## config.mk

```make
export PLATFORM = ihp-sg13g2
export DESIGN_NAME = uart_tx_arbiter_flat
export DESIGN_NICKNAME = d
export VERILOG_FILES = /design/src/rtl/uart_tx_arbiter_if.sv /design/src/rtl/uart_tx_arbiter.sv /design/src/flat_wrapper.sv
export SDC_FILE = /design/constraint.sdc
export NUM_CORES = 1
export LEC_CHECK = 0
export ABC_AREA = 1
export BUFFER_PORTS_ARGS = -buffer_cell sg13g2_buf_2
export CAP_MARGIN = 5
export CORE_ASPECT_RATIO = 0.8
export CORE_MARGIN = 20
export CORE_UTILIZATION = 25
export DETAILED_ROUTE_END_ITERATION = 16
export PLACE_DENSITY = 0.42
export SETUP_SLACK_MARGIN = 0.02
export SYNTH_ARGS = -nofsm -noshare
export SYNTH_HDL_FRONTEND = slang
export SYNTH_SLANG_ARGS = --single-unit
```

## constraint.sdc

```tcl
create_clock -name clk -period 0.9 [get_ports clk]
set_input_delay 0.18 -clock clk [delete_from_list [all_inputs] [get_ports clk]]
set_output_delay 0.18 -clock clk [all_outputs]
set_load 0.01 [all_outputs]
```

## src/rtl/uart_tx_arbiter_if.sv

```systemverilog
// -----------------------------------------------------------------------------
// uart_tx_arbiter_if
//
// Bundles the requester handshake and the transmitter control signals of the
// shared UART TX arbiter.
//
// Parameters:
//   NUM_REQ   number of requesters
//   ID_W      width of the grant index, clog2(NUM_REQ)
//
// Signals:
//   req_valid  [NUM_REQ]    per-requester byte available, held until accepted
//   req_data   [8*NUM_REQ]  requester i's byte on bits [8i+7:8i]
//   req_ready  [NUM_REQ]    one-hot, one-cycle accept pulse
//   tx_busy                 transmitter is shifting a frame
//   tx_done                 one-cycle pulse at the end of a stop bit
//   tx_start                one-cycle pulse, transmitter loads tx_data
//   tx_data    [8]          byte presented to the transmitter
//   grant_id   [ID_W]       current or last granted requester
//   active                  arbiter is not idle
//
// Modports:
//   master  the arbiter side
//   slave   the requester/transmitter side
// -----------------------------------------------------------------------------
interface uart_tx_arbiter_if #(
    parameter int NUM_REQ = 4,
    parameter int ID_W    = 2
);
    logic [NUM_REQ-1:0]   req_valid;
    logic [8*NUM_REQ-1:0] req_data;
    logic [NUM_REQ-1:0]   req_ready;
    logic                 tx_busy;
    logic                 tx_done;
    logic                 tx_start;
    logic [7:0]           tx_data;
    logic [ID_W-1:0]      grant_id;
    logic                 active;

    modport master (
        input  req_valid, req_data, tx_busy, tx_done,
        output req_ready, tx_start, tx_data, grant_id, active
    );

    modport slave (
        output req_valid, req_data, tx_busy, tx_done,
        input  req_ready, tx_start, tx_data, grant_id, active
    );
endinterface

```

## src/rtl/uart_tx_arbiter.sv

```systemverilog
// -----------------------------------------------------------------------------
// uart_tx_arbiter
//
// Round-robin scheduler sharing one UART transmitter between NUM_REQ byte
// producers. A winner is picked in IDLE starting at the round-robin pointer,
// its byte is accepted with a one-cycle req_ready pulse, handed to the
// transmitter with a one-cycle tx_start pulse, and the arbiter waits for
// tx_done before arbitrating again.
//
// Ports:
//   clk   system clock, rising edge
//   rst   synchronous, active-high reset
//   bus   uart_tx_arbiter_if.master (handshake and transmitter signals)
//
// Configuration macro:
//   UART_ARB_TAG_EN  when defined, every granted byte is preceded by a tag
//                    frame 8'hA0 | grant_id (two tx_start pulses per grant).
//
// All outputs are registered; tx_start is raised on the edge that enters a
// SEND state when the transmitter is already free, so the pulse coincides
// with the first SEND cycle.
// -----------------------------------------------------------------------------
module uart_tx_arbiter #(
    parameter int NUM_REQ = 4,
    parameter int ID_W    = 2
) (
    input  logic              clk,
    input  logic              rst,
    uart_tx_arbiter_if.master bus
);

    localparam logic [ID_W:0]        NUM_REQ_W = (ID_W+1)'(NUM_REQ);
    localparam logic [NUM_REQ-1:0]   ONE_HOT0  = NUM_REQ'(1);
    localparam logic [7:0]           TAG_BASE  = 8'hA0;

    typedef enum logic [2:0] {
        IDLE,
        GRANT,
`ifdef UART_ARB_TAG_EN
        SEND_TAG,
        WAIT_TAG,
`endif
        SEND_DATA,
        WAIT_DATA
    } state_t;

    state_t          state;
    logic [ID_W-1:0] ptr;
    logic [ID_W-1:0] win_q;
    logic [7:0]      data_q;

    logic            rr_found;
    logic [ID_W-1:0] rr_win;
    logic [ID_W:0]   cand;
    logic [ID_W:0]   win_inc;
    logic [ID_W-1:0] ptr_next;
    logic [7:0]      win_byte;

    // Round-robin search: first valid requester at ptr, ptr+1, ... (mod NUM_REQ).
    // The extra bit on cand keeps the wrap correct for non-power-of-two counts,
    // so indices >= NUM_REQ are never produced.
    // NOTE: every variable gets a default before the loop, so no path leaves a
    // value unassigned and no latch is inferred.
    always_comb begin
        rr_found = 1'b0;
        rr_win   = '0;
        cand     = '0;
        for (int k = 0; k < NUM_REQ; k++) begin
            cand = {1'b0, ptr} + (ID_W+1)'(k);
            if (cand >= NUM_REQ_W) begin
                cand = cand - NUM_REQ_W;
            end
            if (!rr_found && bus.req_valid[cand[ID_W-1:0]]) begin
                rr_found = 1'b1;
                rr_win   = cand[ID_W-1:0];
            end
        end
    end

    assign win_inc  = {1'b0, win_q} + (ID_W+1)'(1);
    assign ptr_next = (win_inc == NUM_REQ_W) ? '0 : win_inc[ID_W-1:0];
    assign win_byte = bus.req_data[{win_q, 3'b000} +: 8];

    // NOTE: state and outputs are sequential, so they use non-blocking
    // assignments; reads of bus.tx_start below see the value from the
    // previous cycle.
    always_ff @(posedge clk) begin
        if (rst) begin
            state         <= IDLE;
            ptr           <= '0;
            win_q         <= '0;
            data_q        <= 8'h00;
            bus.req_ready <= '0;
            bus.tx_start  <= 1'b0;
            bus.tx_data   <= 8'h00;
            bus.grant_id  <= '0;
            bus.active    <= 1'b0;
        end else begin
            // Both pulses last exactly one cycle unless re-raised below.
            bus.req_ready <= '0;
            bus.tx_start  <= 1'b0;

            case (state)
                IDLE: begin
                    if (rr_found) begin
                        win_q         <= rr_win;
                        bus.req_ready <= ONE_HOT0 << rr_win;
                        bus.active    <= 1'b1;
                        state         <= GRANT;
                    end
                end

                GRANT: begin
                    // The requester holds its byte through the ready cycle,
                    // so it is captured here; later valid drops are harmless.
                    data_q       <= win_byte;
                    bus.grant_id <= win_q;
                    ptr          <= ptr_next;
`ifdef UART_ARB_TAG_EN
                    state <= SEND_TAG;
                    if (!bus.tx_busy) begin
                        bus.tx_start <= 1'b1;
                        bus.tx_data  <= TAG_BASE | 8'(win_q);
                    end
`else
                    state <= SEND_DATA;
                    if (!bus.tx_busy) begin
                        bus.tx_start <= 1'b1;
                        bus.tx_data  <= win_byte;
                    end
`endif
                end

`ifdef UART_ARB_TAG_EN
                SEND_TAG: begin
                    if (bus.tx_start) begin
                        state <= WAIT_TAG;
                    end else if (!bus.tx_busy) begin
                        bus.tx_start <= 1'b1;
                        bus.tx_data  <= TAG_BASE | 8'(win_q);
                    end
                end

                WAIT_TAG: begin
                    if (bus.tx_done) begin
                        state <= SEND_DATA;
                        if (!bus.tx_busy) begin
                            bus.tx_start <= 1'b1;
                            bus.tx_data  <= data_q;
                        end
                    end
                end
`endif

                SEND_DATA: begin
                    if (bus.tx_start) begin
                        state <= WAIT_DATA;
                    end else if (!bus.tx_busy) begin
                        bus.tx_start <= 1'b1;
                        bus.tx_data  <= data_q;
                    end
                end

                WAIT_DATA: begin
                    if (bus.tx_done) begin
                        state      <= IDLE;
                        bus.active <= 1'b0;
                    end
                end

                default: begin
                    state      <= IDLE;
                    bus.active <= 1'b0;
                end
            endcase
        end
    end

endmodule

```

## src/flat_wrapper.sv

```systemverilog
// flat-port wrapper written by rule: the top's interface ports become plain ports
module uart_tx_arbiter_flat 
#(
    parameter int NUM_REQ = 4,
    parameter int ID_W    = 2
)
  (clk, rst, bus_req_valid, bus_req_data, bus_tx_busy, bus_tx_done, bus_req_ready, bus_tx_start, bus_tx_data, bus_grant_id, bus_active);
  uart_tx_arbiter_if #(.NUM_REQ(NUM_REQ), .ID_W(ID_W)) bus_i ();
  input  logic clk;
  input  logic rst;
  input wire logic [$bits(bus_i.req_valid)-1:0] bus_req_valid;
  input wire logic [$bits(bus_i.req_data)-1:0] bus_req_data;
  input wire logic [$bits(bus_i.tx_busy)-1:0] bus_tx_busy;
  input wire logic [$bits(bus_i.tx_done)-1:0] bus_tx_done;
  output wire logic [$bits(bus_i.req_ready)-1:0] bus_req_ready;
  output wire logic [$bits(bus_i.tx_start)-1:0] bus_tx_start;
  output wire logic [$bits(bus_i.tx_data)-1:0] bus_tx_data;
  output wire logic [$bits(bus_i.grant_id)-1:0] bus_grant_id;
  output wire logic [$bits(bus_i.active)-1:0] bus_active;
  assign bus_i.req_valid = bus_req_valid;
  assign bus_i.req_data = bus_req_data;
  assign bus_i.tx_busy = bus_tx_busy;
  assign bus_i.tx_done = bus_tx_done;
  assign bus_req_ready = bus_i.req_ready;
  assign bus_tx_start = bus_i.tx_start;
  assign bus_tx_data = bus_i.tx_data;
  assign bus_grant_id = bus_i.grant_id;
  assign bus_active = bus_i.active;
  uart_tx_arbiter #(.NUM_REQ(NUM_REQ), .ID_W(ID_W)) u_core (.clk(clk), .rst(rst), .bus(bus_i));
endmodule
```

==> impl_results.md, run 1 <==
* TritonCTS Sinks at 30
* Clk_skew at 3.18 ps
* Maximum Capacitance Violations at 0
* Highest clock rate at 923 MHz
* Layout area overhead at 56.5%
* Worst slew margin at 94.0%
* Final Power at 5160 uW
* CP bufs+invs at 1
* Sequential power share at 44.0%
* Core area at 12600 um^2
* Final Hold Viols at 0
* DP Cell Count at 379
* #FFs+latches synth at 30
* Die area at 24100 um^2
* H-tree depth at 3
* Largest net degree at the start of global routing at 9
* First-pass GRT wire length at 12800 um
* Net Switching at 1530 uW
* Area fraction in compound gates after synthesis at 18.9%
* Total track usage at 4.82%
* Post-route cell area at 5190 um^2
* HP Class: in -> reg
* XOR/XNOR Fraction of Synth Area at 0.876%
* DRC Markers at 0
* Setup WS post-layout at -183 ps
* Tapcells at 0
* Clk slew on worst S/H paths at 40 ps
* I/O Pins at 56
* Main combinational cell family by area after synthesis: simple AND/OR/NAND/NOR gates
* Nets@finish at 446
* CP max FO at 7
* Combinational group share of total power at 41.1%
* Post-Syn Area per Cell at 13.0 um^2
* DP Wirelength at 6550 um
* Multiplexer share of the synthesized area at 0%
* Switching share of power at 29.6%
* Leakage power at 0.482 uW
* Vias per cell at 4.77
* Max IR drop VDD at 8.20 mV
* Util after Layout at 41.2%
* Number of synthesis warnings at 1
* CTS tree: built
* Chip height at 143 um
* Non-Filler Instances at 410
* Initial DRC count at 63
* Register area share after synthesis at 44.4%
* Hold Path Cell Cnt at 2
* CP Depth at 8
* Worst reg-to-reg path cell count at 8
* Post-Syn Area at 3310 um^2
* Root Buffer: buf_4
* Initial core utilization at 26.3%
* GRT overflow at 0
* Number of global-route vias before repair at 2176
* Final Max Tran Viols at 0
* N_diodes at 0
* Hold_buf cts at 0
* Simple-gate portion of the synthesized area at 26.9%
* Worst-Margin Slew at 150 ps
* Status: finished with violations
* Internal power at 3630 uW
* Worst Path Required at 1000 ps
* Period Utilization, post-route at 120%
* CTS Buffer Depth at 2
* Slowest CP cell: dfrbpq_2
* # fillers at 865
* Setup crit end kind: flop
* Initial antenna violation count at 0
* GP Congestion at 0.529
* Area after DPL at 4390 um^2
* Via Count at 1954
* Power per Cell Area at 996 nW/um^2
* Failing checks: setup timing
* Site row count at 26
* TritonRoute pass-1 iters at 4
* Final Critical Period at 1080 ps
* CP Cell Sequence: buf_8 -> o21ai_1 -> nor2_2 -> nand2_2 -> nand2_2 -> nor2_2 -> nand4_1 -> nor2_1
* Post-detailed-route wirelength per cell at 20.4 um
* Clock latency on the worst-skew pair at 220 ps
* Crit Path Category: reg -> reg
* Unrepaired setup endpoints after global routing: true
* Post-route antenna net violation count at 0
* Clock power frac at 15.0%
* Cts bufs inserted at 9
* Crit start category: flop
* Hold WS at 114 ps
* Setup violations, final at 14
* Distinct cells, synth at 23
* PortBufs at 55
* Count of mapped cells out of synthesis at 255
* WP data arrival at 1180 ps
* CP delay by family, top: simple AND/OR/NAND/NOR gates
* Crit-path max cell delay at 240 ps
* Max-fanout violation count at 0
* Die W at 169 um
* Layout cell share with drive strength beyond 1 at 41.5%
* WL final at 8350 um
power by group through the flow:
stage	combinational [uW]	sequential (uW)	clock [uW]
finish	2120	2270	773
CTS	1900	2270	799
global placement	1520	2280	0
floorplan	884	2260	0
global route	2350	2290	861
detailed placement	1520	2280	0
path summary, 6_finish.rpt:
| path | from | endpoint | slack [ps] |
|---|---|---|---|
| hold / removal | rst | u_core.bus.grant_id[0]$_SDFFE_PP0P_ | 110 |
| setup / recovery | u_core.ptr[0]$_SDFFE_PP0P_ | u_core.bus.req_ready[0]$_SDFF_PP0_ | -180 |
| setup reg to reg | u_core.ptr[0]$_SDFFE_PP0P_ | u_core.bus.req_ready[0]$_SDFF_PP0_ | -180 |
| hold reg to reg | u_core.bus.grant_id[1]$_SDFFE_PP0P_ | u_core.bus.grant_id[1]$_SDFFE_PP0P_ | 310 |
layout by cell type, fill, tap and decap left out:
master	n
buf_2	65
nor3_1	1
o21ai_1	36
dfrbpq_2	4
nor3_2	9
nor2_2	18
buf_1	45
xnor2_1	1
inv_2	6
a21oi_1	9
buf_16	2
nand4_1	2
inv_4	2
dfrbpq_1	26
nand2_1	25
nand2_2	17
nor2b_2	2
xor2_1	1
inv_1	26
nand2b_1	1
buf_8	12
a221oi_1	1
nand3_1	7
nor2_1	21
tiehi	30
nor2b_1	8
buf_4	11
a21oi_2	22
per-stage QoR:
step	setup WS, ps	TNS [ps]
2_1_floorplan	5.31	0
3_3_place_gp	-195	-2000
3_5_place_dp	-191	-2100
4_1_cts	-181	-1320
5_1_grt	-314	-3100
6_report	-183	-1320
routing by layer:
layer | GRT usage, % | vias up | routed length [um]
Metal5 | 0 | - | 0
Metal1 | - | 1127 | -
Metal2 | 9.77 | 819 | 3950
Metal3 | 9.49 | 8 | 4390
Metal4 | 0 | 0 | 14
cell type report:
class                   instances  area, um^2  area share (%)
tie cells                      30         218            4.20
inverters                      32         196            3.78
repair buffers                122        1290            24.9
flip-flops and latches         30        1480            28.5
clock buffers                  13         160            3.08
clock inverters                 2        10.9           0.210
multi-input cells             181        1830            35.4
Yosys cell counts, drive strengths merged:
cell type / count / area (um^2)
xnor2: 1 / 14.5
dfrbpq: 30 / 1470
tiehi: 1 / 7.26
nand4: 2 / 21.8
a221oi: 1 / 14.5
inv: 32 / 181
nand2: 42 / 316
nand2b: 1 / 9.07
buf: 11 / 105
xor2: 1 / 14.5
nor2: 39 / 301
nand3: 7 / 63.5
nor3: 10 / 90.7
o21ai: 36 / 327
a21oi: 31 / 287
nor2b: 10 / 90.7
worst register-to-register path, delay by kind of cell (launching register included):
| kind | cells | stage delay, ps |
|---|---|---|
| AOI/OAI and AO/OA | 1 | 130 |
| buffers and inverters | 1 | 100 |
| DFF | 1 | 240 |
| and+or+nand+nor | 6 | 490 |
sequential cells by signal, summed over array words and instances, names as in the netlist:
signal                cells
u_core.state              2
u_core.bus.grant_id       2
u_core.ptr                2
u_core.bus.tx_data        8
u_core.data_q             8
u_core.bus.active         1
u_core.bus.req_ready      4
u_core.win_q              2
u_core.bus.tx_start       1
timing repair:
item	4_1_cts	5_1_grt
endpoints found under the setup margin	25	28
gates resized for setup	52	43
endpoints found under the hold margin	0	0
pin swaps	18	27
setup buffers	10	7
cell families (layout without fill, tap and decap cells):
logic type | Yosys count | count (layout)
AO/OA/AOI/OAI | 68 | 68
AND/OR/NAND/NOR | 111 | 111
flip-flops | 30 | 30
buffers and inverters | 43 | 169
XOR/XNOR | 2 | 2
other | 1 | 30
Power figures use the tool's default switching activity.
==> run 2: changes to the inputs <==
PLACE_DENSITY = unset   (was 0.42)
PLACE_DENSITY_LB_ADDON = 0.3   (was unset)
==> impl_results.md, run 2 (synthesized netlist as in run 1, its figures left out) <==
* Final Max Tran Viols at 0
* Final Critical Period at 1140 ps
* First-pass GRT wire length at 12600 um
* Most common cell after layout, fill and taps aside: buf_2
* Die W at 169 um
* Max IR drop VDD at 11.5 mV
* Max-fanout violation count at 0
* Crit-path max cell delay at 210 ps
* Setup WS pre-CTS at -191 ps
* TritonRoute pass-1 iters at 4
* Crit Path Category: reg -> reg
* Status: finished with violations
* Worst Path Required at 1000 ps
* Most Frequent Cell on Critical Path: nor2_2
* I/O Pins at 56
* Slowest CP cell: dfrbpq_2
* CTS tree: built
* Nets@finish at 448
* Multi-input logic area at 1810 um^2
* Layout area overhead at 55.2%
* CP bufs+invs at 3
* Biggest regs: u_core.bus.tx_data x8, u_core.data_q x8, u_core.bus.req_ready x4
* Initial antenna violation count at 0
* Most frequent cells in the layout: buf_2, buf_1, o21ai_1, tiehi, nand2_1
* H-tree depth at 3
* TritonCTS Sinks at 30
* CP max FO at 7
* Die area at 24100 um^2
* CP Depth at 9
* Hold endpoint: u_core.state[0]$_SDFFE_PP0P_
* GP Congestion at 0.526
* Cts bufs inserted at 9
* RR Endpoint: u_core.bus.req_ready[0]$_SDFF_PP0_
* N_diodes at 0
* Clock latency on the worst-skew pair at 220 ps
* Initial core utilization at 26.3%
* Total track usage at 4.77%
* Register area at 1480 um^2
* Critical Path Source: u_core.ptr[0]$_SDFFE_PP0P_
* Unrepaired setup endpoints after global routing: true
* CP Cell Sequence: buf_8 -> xnor2_1 -> nor2_2 -> nor2_2 -> nand3_1 -> buf_1 -> nand4_1 -> buf_2 -> nor2_2
* DP Wirelength at 6490 um
* CTS Buffer Depth at 2
* Tapcells at 0
* Largest net degree at the start of global routing at 9
* Setup crit end kind: flop
* Worst slew margin at 93.4%
* Failing checks: setup timing
* CP delay by family, top: simple AND/OR/NAND/NOR gates
* Worst reg-to-reg path cell count at 9
* Period Utilization, post-route at 126%
* Worst-Margin Slew at 166 ps
* Hold Path Cell Cnt at 4
* Clk slew on worst S/H paths at 40 ps
* Final Hold Viols at 0
* Final Power at 5150 uW
* Post-route antenna net violation count at 0
* Clk_skew at 6.48 ps
* Final TNS setup at -1470 ps
* Site row count at 26
* Worst reg2reg startpoint: u_core.ptr[0]$_SDFFE_PP0P_
* Leakage power at 0.487 uW
* FF-to-FF setup slack at -240 ps
* Root Buffer: buf_4
* # fillers at 856
* Number of global-route vias before repair at 2101
* Vias per cell at 4.78
* Chip height at 143 um
* Min-delay src: bus_tx_done
* Via Count at 1974
* GRT overflow at 0
* WP data arrival at 1240 ps
* Hold_buf cts at 0
* Setup violations, final at 14
* Maximum Capacitance Violations at 0
* Highest clock rate at 879 MHz
* Power per Cell Area at 1000 nW/um^2
* WL final at 8220 um
* Setup WS post-layout at -238 ps
* HP Class: in -> reg
* Initial DRC count at 62
* Layout cell share with drive strength beyond 1 at 39.2%
* DRC Markers at 0
* PortBufs at 55
* Post-detailed-route wirelength per cell at 19.9 um
* Core area at 12600 um^2
* Crit start category: flop
run 2: layer usage:
metal | track usage (%) | routed length, um | part of all wire, %
Metal4 | 0 | 45 | 0.55
Metal2 | 11.1 | 4240 | 52
Metal3 | 8.34 | 3930 | 48
Metal5 | 0 | 0 | 0
run 2: power by group:
part	switching (uW)	internal, uW
clock network	358	434
logic	1050	1020
registers	124	2160
run 2: worst max-delay path by stage:
stage                                                    end  slack (ps)
after floorplan           u_core.bus.req_ready[0]$_SDFF_PP0_           5
after global placement    u_core.bus.req_ready[0]$_SDFF_PP0_        -170
after detailed placement  u_core.bus.req_ready[0]$_SDFF_PP0_        -190
after CTS                 u_core.bus.req_ready[0]$_SDFF_PP0_        -190
after global routing      u_core.bus.req_ready[0]$_SDFF_PP0_        -290
final                     u_core.bus.req_ready[0]$_SDFF_PP0_        -240
run 2: stage by stage:
| step | cell area (um^2) | hold slack, ps | std cells | utilization (%) |
|---|---|---|---|---|
| floorplan | 3540 | 301 | 284 | - |
| CTS | 4940 | 178 | 410 | 39.2 |
| finish | 5140 | 185 | 413 | 40.8 |
| global placement | 4400 | 300 | 382 | 34.9 |
| global route | 5140 | 182 | 413 | 40.8 |
| detailed placement | 4400 | 301 | 382 | 34.9 |
run 2: cell type report:
type	instances	area share [%]
Multi-Input combinational cell	181	35.2
Tie cell	30	4.23
Clock buffer	14	3.25
Timing Repair Buffer	124	24.6
Inverter	32	3.81
Sequential cell	30	28.7
Clock inverter	2	0.212
run 2: timing repair:
item,4_1_cts,5_1_grt
setup buffers,12,5
setup endpoints to repair,24,27
gates cloned,0,0
resized for setup,54,34
pin swaps,17,26
run 2: worst reg2reg max path: cells and delay by family, from the launching register on:
kind	cells	stage delay [ps]
buf+inv	3	290
flops	1	210
xor+xnor	1	130
simple gates	5	370
==> run 3: changes to the inputs <==
GPL_TIMING_DRIVEN = 0   (was unset)
==> impl_results.md, run 3 (synthesized netlist as in run 1, its figures left out) <==
* Initial DRC count at 88
* Switching share of power at 29.5%
* Worst reg2reg startpoint: u_core.ptr[0]$_SDFFE_PP0P_
* Final Critical Period at 1090 ps
* Failing checks: setup timing
* CP delay by family, top: simple AND/OR/NAND/NOR gates
* Combinational group share of total power at 44.4%
* Layout cell share with drive strength beyond 1 at 42.9%
* Layout area overhead at 62.6%
* Nets@finish at 435
* Total track usage at 5.17%
* Status: finished with violations
* DP Cell Count at 351
* Root Buffer: buf_4
* Initial core utilization at 26.3%
* CP Depth at 11
* Most frequent cells in the layout: buf_2, o21ai_1, tiehi, buf_1, inv_1
* Tapcells at 0
* Die area at 24100 um^2
* Unrepaired setup endpoints after global routing: true
* Net Switching at 1610 uW
* Most Frequent Cell on Critical Path: nand2_2
* Worst slew margin at 91.1%
* Final Hold Viols at 0
* Setup WS post-layout at -192 ps
* Number of global-route vias before repair at 2163
* Worst-Margin Slew at 222 ps
* Max IR drop VDD at 6.73 mV
* RR Endpoint: u_core.win_q[0]$_SDFFE_PP0P_
* CTS tree: built
* Initial antenna violation count at 0
* WL final at 8920 um
* CP max FO at 8
* GP Congestion at 0.532
* Min-delay src: rst
* Highest clock rate at 916 MHz
* Max-fanout violation count at 0
* Non-Filler Instances at 399
* Final Max Tran Viols at 0
* I/O Pins at 56
* TritonRoute pass-1 iters at 4
* Post-route antenna net violation count at 0
* TritonCTS Sinks at 30
* Register area at 1480 um^2
* Power per Cell Area at 1010 nW/um^2
* FF-to-FF setup slack at -190 ps
* CP bufs+invs at 4
* Clk slew on worst S/H paths at 40 ps
* Clock latency on the worst-skew pair at 230 ps
* Crit start category: flop
* Internal power at 3840 uW
* Vias per cell at 5.13
* Hold endpoint: u_core.bus.active$_SDFFE_PP0P_
* Crit Path Category: reg -> reg
* Slowest CP cell: dfrbpq_2
* PortBufs at 54
* Largest net degree at the start of global routing at 9
* HP Class: in -> reg
* Biggest regs: u_core.bus.tx_data x8, u_core.data_q x8, u_core.bus.req_ready x4
* Cts bufs inserted at 9
* DRC Markers at 0
* Post-detailed-route wirelength per cell at 22.4 um
* Crit-path max cell delay at 200 ps
* # fillers at 782
* Final TNS setup at -2030 ps
* Site row count at 26
* Maximum Capacitance Violations at 0
* CP Cell Sequence: buf_8 -> buf_16 -> nand2_1 -> nand2_2 -> nor2_2 -> nand2_2 -> nand2_2 -> buf_2 -> inv_1 -> o21ai_1 -> a21oi_2
* CTS Buffer Depth at 2
* Most common cell after layout, fill and taps aside: buf_2
* DP Wirelength at 6500 um
* Period Utilization, post-route at 121%
* Setup crit end kind: flop
* Die W at 169 um
* Via Count at 2046
* Setup violations, final at 19
* GRT overflow at 0
* Core area at 12600 um^2
* Multi-input logic area at 1810 um^2
* First-pass GRT wire length at 13700 um
* H-tree depth at 3
* Worst Path Required at 1010 ps
* Leakage power at 0.492 uW
* Sequential power share at 41.4%
* Clk_skew at 5.50 ps
* Worst reg-to-reg path cell count at 11
* WP data arrival at 1200 ps
* N_diodes at 0
* Chip height at 143 um
* Hold Path Cell Cnt at 2
* Clock power frac at 14.2%
* Util after Layout at 42.8%
==> run 3: changes by cell type in the layout (fill, tap and decap cells not counted), sizes merged <==
| cell | previous run | this run |
|---|---|---|
| buf | 138 | 124 |
==> run 3: per-stage QoR <==
| stage | hold WS (ps) | total power [uW] | instance area [um^2] | setup WS (ps) |
|---|---|---|---|---|
| detailed placement | 300 | 3630 | 4120 | -458 |
| global route | 87.4 | 5750 | 5390 | -294 |
| finish | 95.2 | 5450 | 5390 | -192 |
| floorplan | 301 | 3150 | 3540 | 5.31 |
| CTS | 103 | 5300 | 5230 | -214 |
| global placement | 291 | 3560 | 4030 | -252 |
==> run 3: worst max-delay path by stage <==
stage | start | endpoint | slack [ps]
4_1_cts | u_core.ptr[0]$_SDFFE_PP0P_ | u_core.bus.req_ready[0]$_SDFF_PP0_ | -210
2_1_floorplan | u_core.ptr[0]$_SDFFE_PP0P_ | u_core.bus.req_ready[0]$_SDFF_PP0_ | 5
3_5_place_dp | u_core.state[0]$_SDFFE_PP0P_ | u_core.bus.tx_data[2]$_SDFFE_PP0P_ | -460
5_1_grt | u_core.ptr[0]$_SDFFE_PP0P_ | u_core.bus.req_ready[2]$_SDFF_PP0_ | -290
6_report | u_core.ptr[0]$_SDFFE_PP0P_ | u_core.win_q[0]$_SDFFE_PP0P_ | -190
3_3_place_gp | u_core.state[0]$_SDFFE_PP0P_ | u_core.bus.tx_data[3]$_SDFFE_PP0P_ | -250
==> run 3: repair_timing <==
item	in CTS	in global routing
setup endpoints to repair	30	30
setup buffers	30	6
gates resized for setup	99	35
hold buffers	0	0
pin swaps	33	24
==> run 3: power groups by stage <==
stage / clock (uW) / sequential, uW / combinational [uW]
after floorplan: 0 / 2260 / 884
after global placement: 0 / 2260 / 1310
after detailed placement: 0 / 2260 / 1370
after CTS: 778 / 2250 / 2270
after global routing: 850 / 2270 / 2630
final: 771 / 2260 / 2420
==> run 3: final cells by class <==
class,count,area share [%]
inverter,32,3.97
tie,30,4.04
clock buffer,13,2.96
multi-input combinational,181,33.7
buffer,10,4.48
timing repair buffer,101,23.2
clock inverter,2,0.202
sequential,30,27.5
==> run 3: per-layer routing <==
| metal | track usage, % | vias up | wire length (um) |
|---|---|---|---|
| Metal5 | 0 | - | 0 |
| Metal4 | 0 | 0 | 163 |
| Metal3 | 8.90 | 40 | 4180 |
| Metal2 | 12.2 | 901 | 4580 |
| Metal1 | - | 1105 | - |
